### src/rtl/adc_seq_pkg.sv
// Shared types, constants and the double-dabble step for the ADC sample sequencer.
package adc_seq_pkg;

  typedef enum logic [2:0] {
    IDLE, WAIT_TICK, START, WAIT_DATA, ACCUM, CONVERT, PUBLISH
  } seq_state_t;

  localparam int BCD_DIGITS         = 4;
  localparam int CONV_CYCLES        = 12;
  localparam int BIN_W              = 12;
  localparam int BCD_W              = 4 * BCD_DIGITS;
  localparam int DEF_PERIOD_CYCLES  = 100000;
  localparam int DEF_TIMEOUT_CYCLES = 1024;
  localparam int DEF_AVG_LOG2       = 2;

  // One double-dabble iteration: add-3 correction on every nibble >= 5, then shift left.
  function automatic logic [BCD_W+BIN_W-1:0] dd_step(input logic [BCD_W-1:0] bcd,
                                                     input logic [BIN_W-1:0] bin);
    logic [BCD_W-1:0] adj;
    adj = bcd;
    for (int i = 0; i < BCD_DIGITS; i++)
      if (adj[4*i +: 4] >= 4'd5) adj[4*i +: 4] = adj[4*i +: 4] + 4'd3;
    return {adj, bin} << 1;
  endfunction

endpackage

### src/rtl/adc_sample_sequencer_bin2bcd.sv
// Iterative 12-bit binary to 4-digit BCD converter, one bit per clock.
module bin2bcd_seq
  import adc_seq_pkg::*;
(
  input  logic             clk,
  input  logic             reset,
  input  logic             start,
  input  logic [BIN_W-1:0] bin,
  output logic             done,
  output logic [BCD_W-1:0] bcd
);

  logic [BIN_W-1:0] shreg;
  logic [3:0]       cnt;
  logic             busy;

  // The start edge already performs the first iteration, so done lands on the 12th edge.
  always_ff @(posedge clk or posedge reset) begin
    if (reset) begin
      bcd   <= '0;
      shreg <= '0;
      cnt   <= '0;
      busy  <= 1'b0;
      done  <= 1'b0;
    end else begin
      done <= 1'b0;
      if (start) begin
        {bcd, shreg} <= dd_step('0, bin);
        cnt          <= 4'd1;
        busy         <= 1'b1;
      end else if (busy) begin
        {bcd, shreg} <= dd_step(bcd, shreg);
        cnt          <= cnt + 4'd1;
        if (cnt == 4'(CONV_CYCLES - 1)) begin
          busy <= 1'b0;
          done <= 1'b1;
        end
      end
    end
  end

endmodule

### src/rtl/adc_sample_sequencer.sv
// Periodic SPI ADC request scheduler: averages 2^AVG_LOG2 samples and publishes BCD digits.
module adc_sample_sequencer
  import adc_seq_pkg::*;
#(
  parameter int PERIOD_CYCLES  = DEF_PERIOD_CYCLES,
  parameter int AVG_LOG2       = DEF_AVG_LOG2,
  parameter int TIMEOUT_CYCLES = DEF_TIMEOUT_CYCLES,
  parameter int DATA_W         = BIN_W
) (
  input  logic              clk,
  input  logic              reset,
  input  logic              enable,
  output logic              spi_start,
  input  logic [DATA_W-1:0] spi_data,
  input  logic              spi_data_valid,
  output logic [DATA_W-1:0] avg_value,
  output logic [3:0]        ones,
  output logic [3:0]        tens,
  output logic [3:0]        hundreds,
  output logic [3:0]        thousands,
  output logic              bcd_valid,
  output logic              timeout_err,
  output logic              overrun_err
);

  localparam int PW    = (PERIOD_CYCLES > 1) ? $clog2(PERIOD_CYCLES) : 1;
  localparam int TW    = $clog2(TIMEOUT_CYCLES + 1);
  localparam int ACC_W = DATA_W + AVG_LOG2;
  localparam int CW    = AVG_LOG2 + 1;

  localparam logic [PW-1:0] P_LAST  = PW'(PERIOD_CYCLES - 1);
  localparam logic [TW-1:0] T_LIMIT = TW'(TIMEOUT_CYCLES);
  localparam logic [CW-1:0] N_AVG   = CW'(1 << AVG_LOG2);

  seq_state_t        state;
  logic [PW-1:0]     pcnt;
  logic              tick;
  logic [TW-1:0]     tcnt;
  logic [TW-1:0]     tcnt_next;
  logic [DATA_W-1:0] sample;
  logic [ACC_W-1:0]  acc;
  logic [ACC_W-1:0]  acc_sum;
  logic [CW-1:0]     scnt;
  logic [CW-1:0]     scnt_next;
  logic              last_sample;
  logic              conv_start;
  logic [DATA_W-1:0] conv_bin;
  logic              conv_done;
  logic [BCD_W-1:0]  conv_bcd;

  always_ff @(posedge clk or posedge reset) begin
    if (reset)                           pcnt <= '0;
    else if (!enable || pcnt == P_LAST)  pcnt <= '0;
    else                                 pcnt <= pcnt + PW'(1);
  end

  assign tick        = enable && (pcnt == P_LAST);
  assign tcnt_next   = tcnt + TW'(1);
  assign acc_sum     = acc + ACC_W'(sample);
  assign scnt_next   = scnt + CW'(1);
  assign last_sample = (scnt_next == N_AVG);
  assign conv_bin    = acc_sum[AVG_LOG2 +: DATA_W];
  assign conv_start  = enable && (state == ACCUM) && last_sample;

  bin2bcd_seq u_b2b (
    .clk   (clk),
    .reset (reset),
    .start (conv_start),
    .bin   (conv_bin),
    .done  (conv_done),
    .bcd   (conv_bcd)
  );

  always_ff @(posedge clk or posedge reset) begin
    if (reset) begin
      state       <= IDLE;
      tcnt        <= '0;
      sample      <= '0;
      acc         <= '0;
      scnt        <= '0;
      spi_start   <= 1'b0;
      avg_value   <= '0;
      ones        <= '0;
      tens        <= '0;
      hundreds    <= '0;
      thousands   <= '0;
      bcd_valid   <= 1'b0;
      timeout_err <= 1'b0;
      overrun_err <= 1'b0;
    end else begin
      spi_start <= 1'b0;
      bcd_valid <= 1'b0;
      // Ticks are never queued: one landing mid-transaction is simply lost.
      if (tick && state != WAIT_TICK && state != IDLE) overrun_err <= 1'b1;
      if (!enable) begin
        state <= IDLE;
        acc   <= '0;
        scnt  <= '0;
      end else begin
        case (state)
          IDLE: state <= WAIT_TICK;
          WAIT_TICK: if (tick) begin
            state     <= START;
            spi_start <= 1'b1;
          end
          START: begin
            tcnt  <= '0;
            state <= WAIT_DATA;
          end
          WAIT_DATA: begin
            tcnt <= tcnt_next;
            if (spi_data_valid) begin
              sample <= spi_data;
              state  <= ACCUM;
            end else if (tcnt_next == T_LIMIT) begin
              timeout_err <= 1'b1;
              state       <= WAIT_TICK;
            end
          end
          ACCUM: begin
            if (last_sample) begin
              avg_value <= conv_bin;
              acc       <= '0;
              scnt      <= '0;
              state     <= CONVERT;
            end else begin
              acc   <= acc_sum;
              scnt  <= scnt_next;
              state <= WAIT_TICK;
            end
          end
          CONVERT: if (conv_done) begin
            {thousands, hundreds, tens, ones} <= conv_bcd;
            bcd_valid <= 1'b1;
            state     <= PUBLISH;
          end
          PUBLISH: state <= WAIT_TICK;
          default: state <= IDLE;
        endcase
      end
    end
  end

endmodule
### config.mk
export PLATFORM = asap7
export DESIGN_NAME = adc_sample_sequencer
export DESIGN_NICKNAME = d
export VERILOG_FILES = /design/src/rtl/adc_seq_pkg.sv /design/src/rtl/adc_sample_sequencer_bin2bcd.sv /design/src/rtl/adc_sample_sequencer.sv
export SDC_FILE = /design/constraint.sdc
export NUM_CORES = 1
export LEC_CHECK = 0
export BUFFER_PORTS_ARGS = -buffer_cell BUFx4_ASAP7_75t_R
export CAP_MARGIN = 25
export CORE_MARGIN = 1.2
export CORE_UTILIZATION = 50
export CORNER = TC
export DETAILED_ROUTE_END_ITERATION = 8
export GPL_TIMING_DRIVEN = 1
export PLACE_DENSITY = 0.7
export SLEW_MARGIN = 10
export SYNTH_ARGS = -nofsm -noshare
export SYNTH_HDL_FRONTEND = slang
export SYNTH_SLANG_ARGS = --single-unit
### constraint.sdc
# times in ps, capacitances in fF
create_clock -name clk -period 375 [get_ports clk]
set_input_delay 37.5 -clock clk [delete_from_list [all_inputs] [get_ports clk]]
set_output_delay 37.5 -clock clk [all_outputs]
set_load 2 [all_outputs]
# Yosys cells after proc, flatten, opt, wreduce, memory -nomap -nowiden
# Index checks and enable logic that the tools add are counted.
# op_classes
add_sub_neg,9
magnitude_cmp,4
n_eq_ne,15
mux,37
n_bitwise,1
reduce_logical,18
# ops
op,n
$mux 14,3
$mux 16,2
$mux 3,10
$mux 12,2
$pmux 11 s2,1
$mux 4,5
$pmux 3 s6,1
$add 17x1->17 const B,1
$eq 17x17->1 const B,1
$mux 17,1
$ge 4x3->1 const B,4
$add 14x12->14,1
$add 4x2->4 const B,3
$eq 3x3->1 const B,4
$mux 1,12
$reduce_and 3->1,4
$add 11x1->11 const B,1
$eq 11x11->1 const B,1
$eq 3x2->1 const B,2
$logic_and 1x1->1,5
$add 4x1->4 const B,1
$eq 4x4->1 const B,1
$ne 4x4->1 const B,1
$reduce_and 4->1,1
other kinds (15),16
# word_totals
regBits,126
output_inout_bits,32

# Logic depth before layout (Yosys ltp)
# Gate-level depths: netlist of the first run.
# logic_depth
ltp_word,6
ltp_mapped,8

# Cells and area by module
# From an unflattened synthesis of the first run, not the netlist that was laid out.
# hier_totals
cells_unflattened,682
hier_area_um2,100.208
# modules_own_cells
module,instances,cells_per_inst,area_each_um2,seq_area_each_um2
adc_sample_sequencer,1,495,73.367,34.875
bin2bcd_seq,1,187,26.842,12.510

# Least setup slack after synthesis of the first run
# No wires, ideal clock.
# synth_timing
path_kind,reg-to-reg
from,register acc[0]
to,register acc[12]
t_arrival_ps,318.3
required_ps,366.3
path_slack_ps,48.0
stages_incl_launch_ff,9
n_path_buf,0
cell_sequence,DFFASRHQNx1 NOR2x1 FAx1 MAJx2 MAJx2 OA21x2 OA211x2 OR5x1 AO32x1
# synth_between
elab_chain_len,4
# synth_rtl
element,line,source
"start, declared",adc_sample_sequencer.sv:41,logic [ACC_W-1:0] acc;
"start signal, assigned",adc_sample_sequencer.sv:127,acc <= acc_sum;
$add 14x12->14,adc_sample_sequencer.sv:59,assign acc_sum = acc + ACC_W'(sample);
$mux 14,adc_sample_sequencer.sv:121,if (last_sample) begin
$mux 14,adc_sample_sequencer.sv:100,case (state)
$mux 14,adc_sample_sequencer.sv:95,if (!enable) begin
# No other way between the ends. The select of a mux whose other input is x is not followed.
# A chain may end at the register's enable or synchronous reset.

# Worst setup path after layout of the first run
# layout_timing
from,register state[2]
to,register tcnt[6]
# layout_between
elab_chain_len,3
# layout_rtl
element,line,source
"start, declared",adc_sample_sequencer.sv:35,seq_state_t state;
"start signal, assigned",adc_sample_sequencer.sv:76,state <= IDLE;
"start signal, assigned",adc_sample_sequencer.sv:96,state <= IDLE;
"start signal, assigned",adc_sample_sequencer.sv:101,IDLE: state <= WAIT_TICK;
$eq 3x2->1,adc_sample_sequencer.sv:100,
$reduce_bool 2->1 (no source line),--,
$reduce_and 2->1 (no source line),--,
"end signal, assigned",adc_sample_sequencer.sv:111,tcnt <= tcnt_next;
"end, declared",adc_sample_sequencer.sv:38,logic [TW-1:0] tcnt;
# Parallel ways exist; a longest one is shown, timed or not.

==> results of run 1 <==
## layer usage
layer  share of wire [%]  vias up  wire (um)
M3                    52      271        898
M4                   7.1       42        122
M1                     -     2532          -
M5                   2.0        0         35
M6                     0        0          0
M2                    38     3762        656
M7                     0        -          0
## per-stage QoR
stage                     instance area (um^2)  total power [mW]  instances  util (%)  worst slack [ps]
final                                    119.1             1.926        985     61.58             27.08
after detailed placement                 111.7             1.496        925     57.79             32.57
after CTS                                118.6             1.927        979     61.36             28.26
after global routing                     119.1             1.990        985     61.58             19.64
after floorplan                          105.2             1.416        799         -             1.476
after global placement                   111.7             1.484        925     57.79             36.66
## where the power goes
| part | switching (mW) | total (mW) | internal (mW) |
|---|---|---|---|
| Combinational | 0.403 | 0.864 | 0.460 |
| Sequential | 0.152 | 0.635 | 0.483 |
| Clock | 0.155 | 0.427 | 0.272 |
## final cells by class
cell class	count	area, um^2
inverters	68	3.033
repair buffers	90	8.325
multi-input cells	443	46.58
clock buffers	29	5.074
well taps	102	2.974
fillers	976	74.27
flip-flops and latches	125	47.39
clock inverters	3	0.2187
tie cells	125	5.468
## state kept, by name (all words and copies together), names as in the netlist, 11 cells and up
| name | flops |
|---|---|
| pcnt | 17 |
| u_b2b.shreg | 11 |
| sample | 12 |
| u_b2b.bcd | 16 |
| tcnt | 11 |
| avg_value | 12 |
| acc | 14 |
## worst register-to-register path: cells and delay by family (launching register included)
| family | cells | stage delay (ps) |
|---|---|---|
| xor+xnor | 1 | 36 |
| buf+inv | 1 | 31 |
| flops | 1 | 81 |
| simple gates | 4 | 180 |
## Yosys cell counts, drive strengths merged, types with 2 or more instances
| cell | number |
|---|---|
| OAI22 | 13 |
| AO32 | 6 |
| INV | 68 |
| MAJ | 6 |
| AO221 | 5 |
| NOR3 | 3 |
| AOI211 | 5 |
| AND4 | 5 |
| OR3 | 33 |
| XNOR2 | 23 |
| OA21 | 39 |
| AND5 | 2 |
| AND3 | 27 |
| OR5 | 3 |
| BUF | 38 |
| OR4 | 9 |
| AOI21 | 17 |
| OA211 | 20 |
| XOR2 | 13 |
| NOR2 | 18 |
| AO21 | 40 |
| DFFASRHQN | 125 |
| NAND2 | 75 |
| OR2 | 18 |
| OAI21 | 17 |
| AND2 | 42 |
## kinds of logic (layout without fill, tap and decap cells)
logic type / count (synthesis) / after routing / synth area share [%]
AO/OA/AOI/OAI: 165 / 165 / 18.65
XOR/XNOR: 36 / 36 / 5.799
adder cells (fa/ha/maj): 7 / 7 / 0.9933
buffers and inverters: 106 / 190 / 5.814
flip-flops: 125 / 125 / 47.47
other: 1 / 125 / 0.04382
AND/OR/NAND/NOR: 235 / 235 / 21.22
## how the worst max path moves through the flow
stage | startpoint | end | slack [ps]
after detailed placement | acc[0] | acc[12] | 33
after global placement | acc[0] | acc[12] | 37
after floorplan | reset | acc[0] | 1
after CTS | state[2] | tcnt[6] | 28
after global routing | acc[0] | acc[12] | 20
final | state[2] | tcnt[6] | 27
==> results_dict.tcl, run 1 <==
set metrics [dict create \
    drive_gt1_share_pct 32.62 \
    portBuffers 47 \
    reg2reg_from "state[2]" \
    synthFlopType "DFFASRHQNx1" \
    drcViolationCount 0 \
    cts_hold_buf 22 \
    num_vias 6607 \
    die_height_um 16.53 \
    wirelength_um 1713 \
    vias_per_cell 6.708 \
    cts_root_buf "BUFx4" \
    drtPass1Iterations 4 \
    syn-cell-area_um2 99.82 \
    r2r_cells 6 \
    crit_required_ps 437 \
    cts_buffers 17 \
    worstPathCellList "INVx1 > OR3x1 > OR4x1 > OR4x1 > XOR2x2 > AND2x2" \
    fin_skew_ps 5.558 \
    maxClockFrequency_mhz 2874 \
    yosysTopAreaCell "DFFASRHQNx1" \
    maxCapViolations 0 \
    core_um2 193.3 \
    avgSynthCellArea_um2 0.1479 \
    clock_latency_ps 83 \
    crit_buf_inv 1 \
    max_slew.worst_pin.slew_ps 137.4 \
    worstPathArrival_ps 410 \
    synthToLayoutAreaGrowth_pct 19.28 \
    cts_setup_buffers 0 \
    crit_fanout 8 \
    rrSetupSlack_ps 27 \
    io_pins 48 \
    cp_slowest_stage_delay_ps 81 \
    grt_pass1_wl_um 2856 \
    rows 51 \
    ys_ff_latch 125 \
    crit_path_start_kind "register" \
    final_nets 887 \
    final_cell_mix "125 x DFFASRHQNx1, 125 x TIEHIx1, 75 x NAND2x1" \
    cts_tree "built" \
    antenna_cells 0 \
    final_max_slew_viol_count 0 \
    synth-seq-area-share_pct 47.47 \
    worstReg2RegEnd "tcnt[6]" \
    cts_resized 0 \
    fp.dieW_um 16.53 \
    clock_path_buffers 2 \
    clk_pin_slew_ps 14 \
    finalHoldViolations 0 \
    yosys-top-cells-area "DFFASRHQNx1 47%, NAND2x1 6.6%, OA21x2 4.0%, AND2x2 3.6%, XNOR2x2 3.5%" \
    slowest_stage "DFFASRHQNx1" \
    p_per_area_mw_per_mm2 16180 \
    ir_drop_mv 4.942 \
    final.setup.tns_ps 0 \
    period_share_pct 92.78 \
    initial_core_util_pct 51.63 \
    dieArea_um2 273.2 \
    grt_pass1_vias 6242 \
    grt.busiest_layer "M2" \
    cp.depth 6 \
    grt_util_m2_pct 17.60 \
    drtAntennaViolNets 0 \
    wl_per_cell_um 1.739 \
    clock-sinks 125 \
    setup_viol 0 \
    grt_max_degree 45 \
    grt-ovfl-total 0 \
    timing.hold.ws_ps 1.864 \
    min_period_ps 347.9 \
    grt_usage_pct 7.986 \
    routabilityCongestion 0.5570 \
    syn_inst 675 \
    ys_async_sr_fraction_pct 100.0 \
    end_kind "register" \
    grtUsagem4_pct 2.291 \
    critPathMostFrequentCell "OR4x1" \
    status "finished clean" \
    dp_hpwl_um 1228 \
    power_leakage_nw 84.66 \
    grt_use_m3_pct 16.89 \
    critPathKind "register to register" \
    drtIter0Drc 181 \
    rsz0062_at_grt "false" \
    maxSlewHeadroom_pct 57.06 \
    yosysTopAreaCellShare_pct 47.47 \
    hp-class "input port to asynchronous set/reset pin" \
    synth.distinct_cells 35 \
    path_delay_family "simple AND/OR/NAND/NOR gates" \
    htree_levels 4 \
    yosysWarnings 1 \
]
(Power assumes the default switching activity.)
==> inputs of run 2 (changes only) <==
Settings changed: ABC_AREA set to 1, CTS_BUF_LIST set to BUFx16f_ASAP7_75t_R.
==> results_dict.tcl, run 2 <==
set metrics [dict create \
    status "finished, violations left" \
    violations "hold timing" \
    p_int_uw 777.1 \
    critPathKind "register to register" \
    max_slew.worst_pin.slew_ps 181.9 \
    portBuffers 47 \
    largest_reg_flops 17 \
    io_pins 48 \
    syn_inst 730 \
    synthToLayoutAreaGrowth_pct 17.67 \
    antenna_cells 0 \
    clk_pin_slew_ps 12 \
    fp.dieW_um 16.75 \
    p_switching_uw 442.3 \
    period_share_pct 87.82 \
    worstPathArrival_ps 366 \
    syn-cell-area_um2 103.0 \
    path_delay_family "simple AND/OR/NAND/NOR gates" \
    sequentialPowerShare_pct 30.7 \
    wl_per_cell_um 1.805 \
    cts_resized 0 \
    slowest_stage "DFFASRHQNx1" \
    final_common_cell "INVx1" \
    drtAntennaViolNets 0 \
    clock_path_buffers 2 \
    final.setup.tns_ps 0 \
    finalHoldViolations 4 \
    final_cell_mix "127 x INVx1, 125 x DFFASRHQNx1, 125 x TIEHIx1" \
    synthFlopType "DFFASRHQNx1" \
    routabilityCongestion 0.5875 \
    hp-class "input port to register" \
    vias_per_cell 6.626 \
    fin_skew_ps 15.24 \
    crit_path_start_kind "register" \
    ys_async_sr_fraction_pct 100.0 \
    maxSlewHeadroom_pct 43.15 \
    regMostFlops "pcnt" \
    final_nets 922 \
    switching_share_pct 36.27 \
    maxCapViolations 0 \
    synth.distinct_cells 41 \
    power_frac_comb_pct 27.4 \
    crit_fanout 28 \
    pwr-share-clk_pct 41.8 \
    cts_root_buf "BUFx16f" \
    drtPass1Iterations 4 \
    grt_pass1_vias 6411 \
    power_leakage_nw 92.36 \
    grt_usage_pct 8.226 \
    yosysWarnings 1 \
    final_max_slew_viol_count 0 \
    ys_ff_latch 125 \
    yosysTopAreaCell "DFFASRHQNx1" \
    drive_gt1_share_pct 20.61 \
    drcViolationCount 0 \
    cts_tree "built" \
    crit_buf_inv 0 \
    initial_core_util_pct 51.44 \
    rows 52 \
    reg_top3 "pcnt: 17 flops, u_b2b.bcd: 16 flops, acc: 14 flops" \
    htree_levels 4 \
    yosysTopAreaCellShare_pct 46.02 \
    clock_latency_ps 67 \
    die_height_um 16.75 \
    setup_viol 0 \
    min_period_ps 329.3 \
    dieArea_um2 280.6 \
    crit_required_ps 412 \
    wirelength_um 1843 \
    synthTopCellsByCount "127 x INVx1, 125 x DFFASRHQNx1, 59 x NAND2x1" \
    end_kind "register" \
    avgSynthCellArea_um2 0.1410 \
    yosysMostFrequentCell "INVx1" \
    num_vias 6765 \
    timing.hold.ws_ps -0.8467 \
    grt_pass1_wl_um 3056 \
    drtIter0Drc 186 \
    critPathMostFrequentCell "NOR2x2" \
    ir_drop_mv 5.167 \
    cts_buffers 17 \
    dp_hpwl_um 1368 \
    grt_max_degree 58 \
    p_per_area_mw_per_mm2 10070 \
    clock-sinks 125 \
    synth-seq-area-share_pct 46.02 \
    worstPathCellList "AND3x4 > NAND2x2 > NOR2x2 > NOR2x2 > AO22x1 > OR2x2" \
    yosys-top-cells-area "DFFASRHQNx1 46%, INVx1 5.4%, OAI21x1 5.3%, NAND2x1 5.0%, NOR2x1 4.9%" \
    power_mw 1.220 \
    cp_slowest_stage_delay_ps 76 \
    rsz0062_at_grt "false" \
    grt-ovfl-total 0 \
    maxClockFrequency_mhz 3036 \
    core_um2 200.2 \
]
[run 2: worst register-to-register path: stages, from the launching register on]
cell and delay (ps):
DFFASRHQNx1 76, AND3x4 43, NAND2x2 16, NOR2x2 36, NOR2x2 69, AO22x1 43
OR2x2 19
[run 2: layout make-up]
type / instances / area [um^2]
inverter: 137 / 6.211
clock inverter: 14 / 0.9914
timing repair buffer: 55 / 5.526
fill: 1044 / 78.99
sequential: 125 / 47.39
clock buffer: 17 / 5.453
multi-input combinational: 444 / 47.09
tie: 125 / 5.468
tap: 104 / 3.033
[run 2: logic make-up (layout without fill, tap and decap cells)]
kind of cell | after synthesis | after routing | share of synthesized area [%]
and+or+nand+nor | 242 | 242 | 22.33
AOI/OAI and AO/OA | 172 | 172 | 18.66
buffers and inverters | 160 | 223 | 8.199
DFF | 125 | 125 | 46.02
xor gates and xnor gates | 29 | 29 | 4.545
adders and majority gates | 1 | 1 | 0.1982
other | 1 | 125 | 0.04248
[run 2: metrics by stage]
step	instance area, um^2	worst slack [ps]	util, %	cells	hold WS [ps]
after CTS	121.0	49.73	60.46	1019	4.525
after global placement	114.6	63.30	57.24	988	60.18
after floorplan	108.4	1.476	-	854	45.40
final	121.2	45.67	60.53	1021	-0.8467
after global routing	121.2	36.19	60.53	1021	0.1113
after detailed placement	114.6	57.46	57.24	988	61.40
[run 2: timing repair]
| item | in CTS | in global routing |
|---|---|---|
| hold endpoints to repair | 0 | 2 |
| hold buffers | 0 | 2 |
| setup buffers | 0 | 0 |
[run 2: power groups by stage]
stage	combinational [mW]	clock [mW]	sequential [mW]
after floorplan	0.335	0	0.356
after global placement	0.329	0	0.378
after detailed placement	0.333	0	0.379
after CTS	0.334	0.516	0.375
after global routing	0.352	0.530	0.380
final	0.334	0.510	0.375
[run 2: worst paths after layout]
kind,slack (ps),to,start,depth (start not counted)
worst min register to register,60,avg_value[4],avg_value[4],1
max in group asynchronous,240,u_b2b.cnt[3],reset,3
worst max-delay path,46,u_b2b.shreg[4],state[0],6
worst min-delay path,-0.8,sample[7],spi_data[7],2
worst max register to register,46,u_b2b.shreg[4],state[0],6
min in group asynchronous,17,spi_start,reset,2
[run 2: metal layers]
layer	global-route usage, %	up-vias	wire (um)
M1	-	2568	-
M2	19.14	3826	725
M3	16.67	312	929
M4	2.356	59	141
M6	0	0	0
M5	2.141	0	47
M7	0	-	0
==> inputs of run 3 (changes only) <==
Settings changed: PLACE_DENSITY 0.7 to 0.68.
Clock period 375 ps to 330 ps, I/O delays scaled along.
==> results_dict.tcl, run 3 (synthesized netlist as in run 2, its figures left out) <==
set metrics [dict create \
    drcViolationCount 0 \
    clk_pin_slew_ps 11 \
    grt_max_degree 54 \
    drtPass1Iterations 3 \
    worstPathArrival_ps 345 \
    stdcell_count 1040 \
    final_cell_area_um2 122.8 \
    p_per_area_mw_per_mm2 11370 \
    final_max_slew_viol_count 0 \
    cp_slowest_stage_delay_ps 72 \
    power_leakage_nw 94.90 \
    setup_viol 0 \
    fp.dieW_um 16.75 \
    setup_ws_ps 21.03 \
    fin_skew_ps 11.08 \
    vias_per_cell 6.613 \
    clock_path_buffers 2 \
    routabilityCongestion 0.5581 \
    critPathMostFrequentCell "NAND2x1" \
    crit_path_start_kind "register" \
    drive_gt1_share_pct 22.12 \
    grt_pass1_wl_um 3046 \
    max_slew.worst_pin.slew_ps 128.2 \
    place_area_um2 115.4 \
    r2r_cells 8 \
    critPathKind "register to register" \
    clock_latency_ps 64 \
    num_vias 6878 \
    io_pins 48 \
    worstHoldEndpoint "pcnt[3]" \
    drtAntennaViolNets 0 \
    grt-ovfl-total 0 \
    reg2reg_from "state[1]" \
    cts_root_buf "BUFx16f" \
    cts_setup_buffers 0 \
    maxCapViolations 0 \
    ir_drop_mv 6.449 \
    final_common_cell "INVx1" \
    largest_reg_flops 17 \
    crit_fanout 9 \
    rows 52 \
    cts_buffers 17 \
    dieArea_um2 280.6 \
    initial_core_util_pct 51.44 \
    timing.hold.ws_ps 11.57 \
    rsz0062_at_grt "false" \
    wirelength_um 1826 \
    maxSlewHeadroom_pct 59.93 \
    worst_hold_path.num_cells 2 \
    final_cell_mix "128 x INVx1, 125 x DFFASRHQNx1, 125 x TIEHIx1" \
    synthToLayoutAreaGrowth_pct 19.26 \
    final_util_pct 61.35 \
    finalHoldViolations 0 \
    status "finished clean" \
    power_mw 1.397 \
    grt_usage_pct 8.206 \
    final_nets 940 \
    portBuffers 47 \
    htree_levels 4 \
    reg_top3 "pcnt: 17 flops, u_b2b.bcd: 16 flops, acc: 14 flops" \
    crit_required_ps 366 \
    regMostFlops "pcnt" \
    core_um2 200.2 \
    worstReg2RegEnd "tcnt[6]" \
    dp_hpwl_um 1353 \
    worstPathCellList "INVx2 > AND3x1 > NAND2x1 > NOR2x1 > AND2x2 > NAND2x1 > NAND2x1 > AND3x1" \
    path_delay_family "simple AND/OR/NAND/NOR gates" \
    hp-class "input port to register" \
    slowest_stage "DFFASRHQNx1" \
    antenna_cells 0 \
    period_share_pct 93.63 \
    dpl.cell_count 995 \
    end_kind "register" \
    pre_cts_ws_ps 32.29 \
    drtIter0Drc 146 \
    rrSetupSlack_ps 21 \
    grt_pass1_vias 6304 \
    worstHoldStart "enable" \
    clock-sinks 125 \
    wl_per_cell_um 1.756 \
    min_period_ps 309.0 \
    cts_tree "built" \
    final.setup.tns_ps 0 \
    die_height_um 16.75 \
    maxClockFrequency_mhz 3237 \
    crit_buf_inv 1 \
]
-- run 3: changes by cell type in the layout (fill, tap and decap cells not counted) --
cell    change
BUFx3       +4
INVx2       +2
INVx6       +1
INVx1       +1
BUFx6f      +3
INVx4       -1
INVx3       -2
BUFx2      +11
-- run 3: worst max path at each step --
stage	from	to	slack, ps	cells after the start
CTS	state[1]	tcnt[6]	26	8
floorplan	acc[1]	acc[10]	29	9
finish	state[1]	tcnt[6]	21	8
global placement	pcnt[0]	pcnt[8]	39	7
global route	state[1]	tcnt[6]	16	8
detailed placement	state[1]	tcnt[6]	32	8
-- run 3: report_power, final --
part	switching (mW)	leakage, nW	internal (mW)	total [mW]
Sequential	0.0646	18.4	0.353	0.418
Combinational	0.225	66.7	0.173	0.398
Clock	0.215	9.75	0.365	0.581
-- run 3: final cells by class --
| class | count | area, um^2 |
|---|---|---|
| multi-input cells | 444 | 47.09 |
| tie cells | 125 | 5.468 |
| well taps | 104 | 3.033 |
| flip-flops and latches | 125 | 47.39 |
| clock buffers | 17 | 5.453 |
| repair buffers | 73 | 7.115 |
| clock inverters | 15 | 1.035 |
| inverters | 137 | 6.211 |
| fillers | 1058 | 77.36 |
-- run 3: layer usage --
layer,vias up,global-route usage (%),routed length (um)
M7,-,0,0
M6,0,0,0
M5,0,2.228,45
M4,48,2.218,137
M3,356,16.10,910
M2,3868,19.78,733
M1,2606,-,-
-- run 3: what timing repair did --
item                      CTS  global route
gates resized for setup     0             0
hold buffers               11             2
hold endpoints to repair   11             6
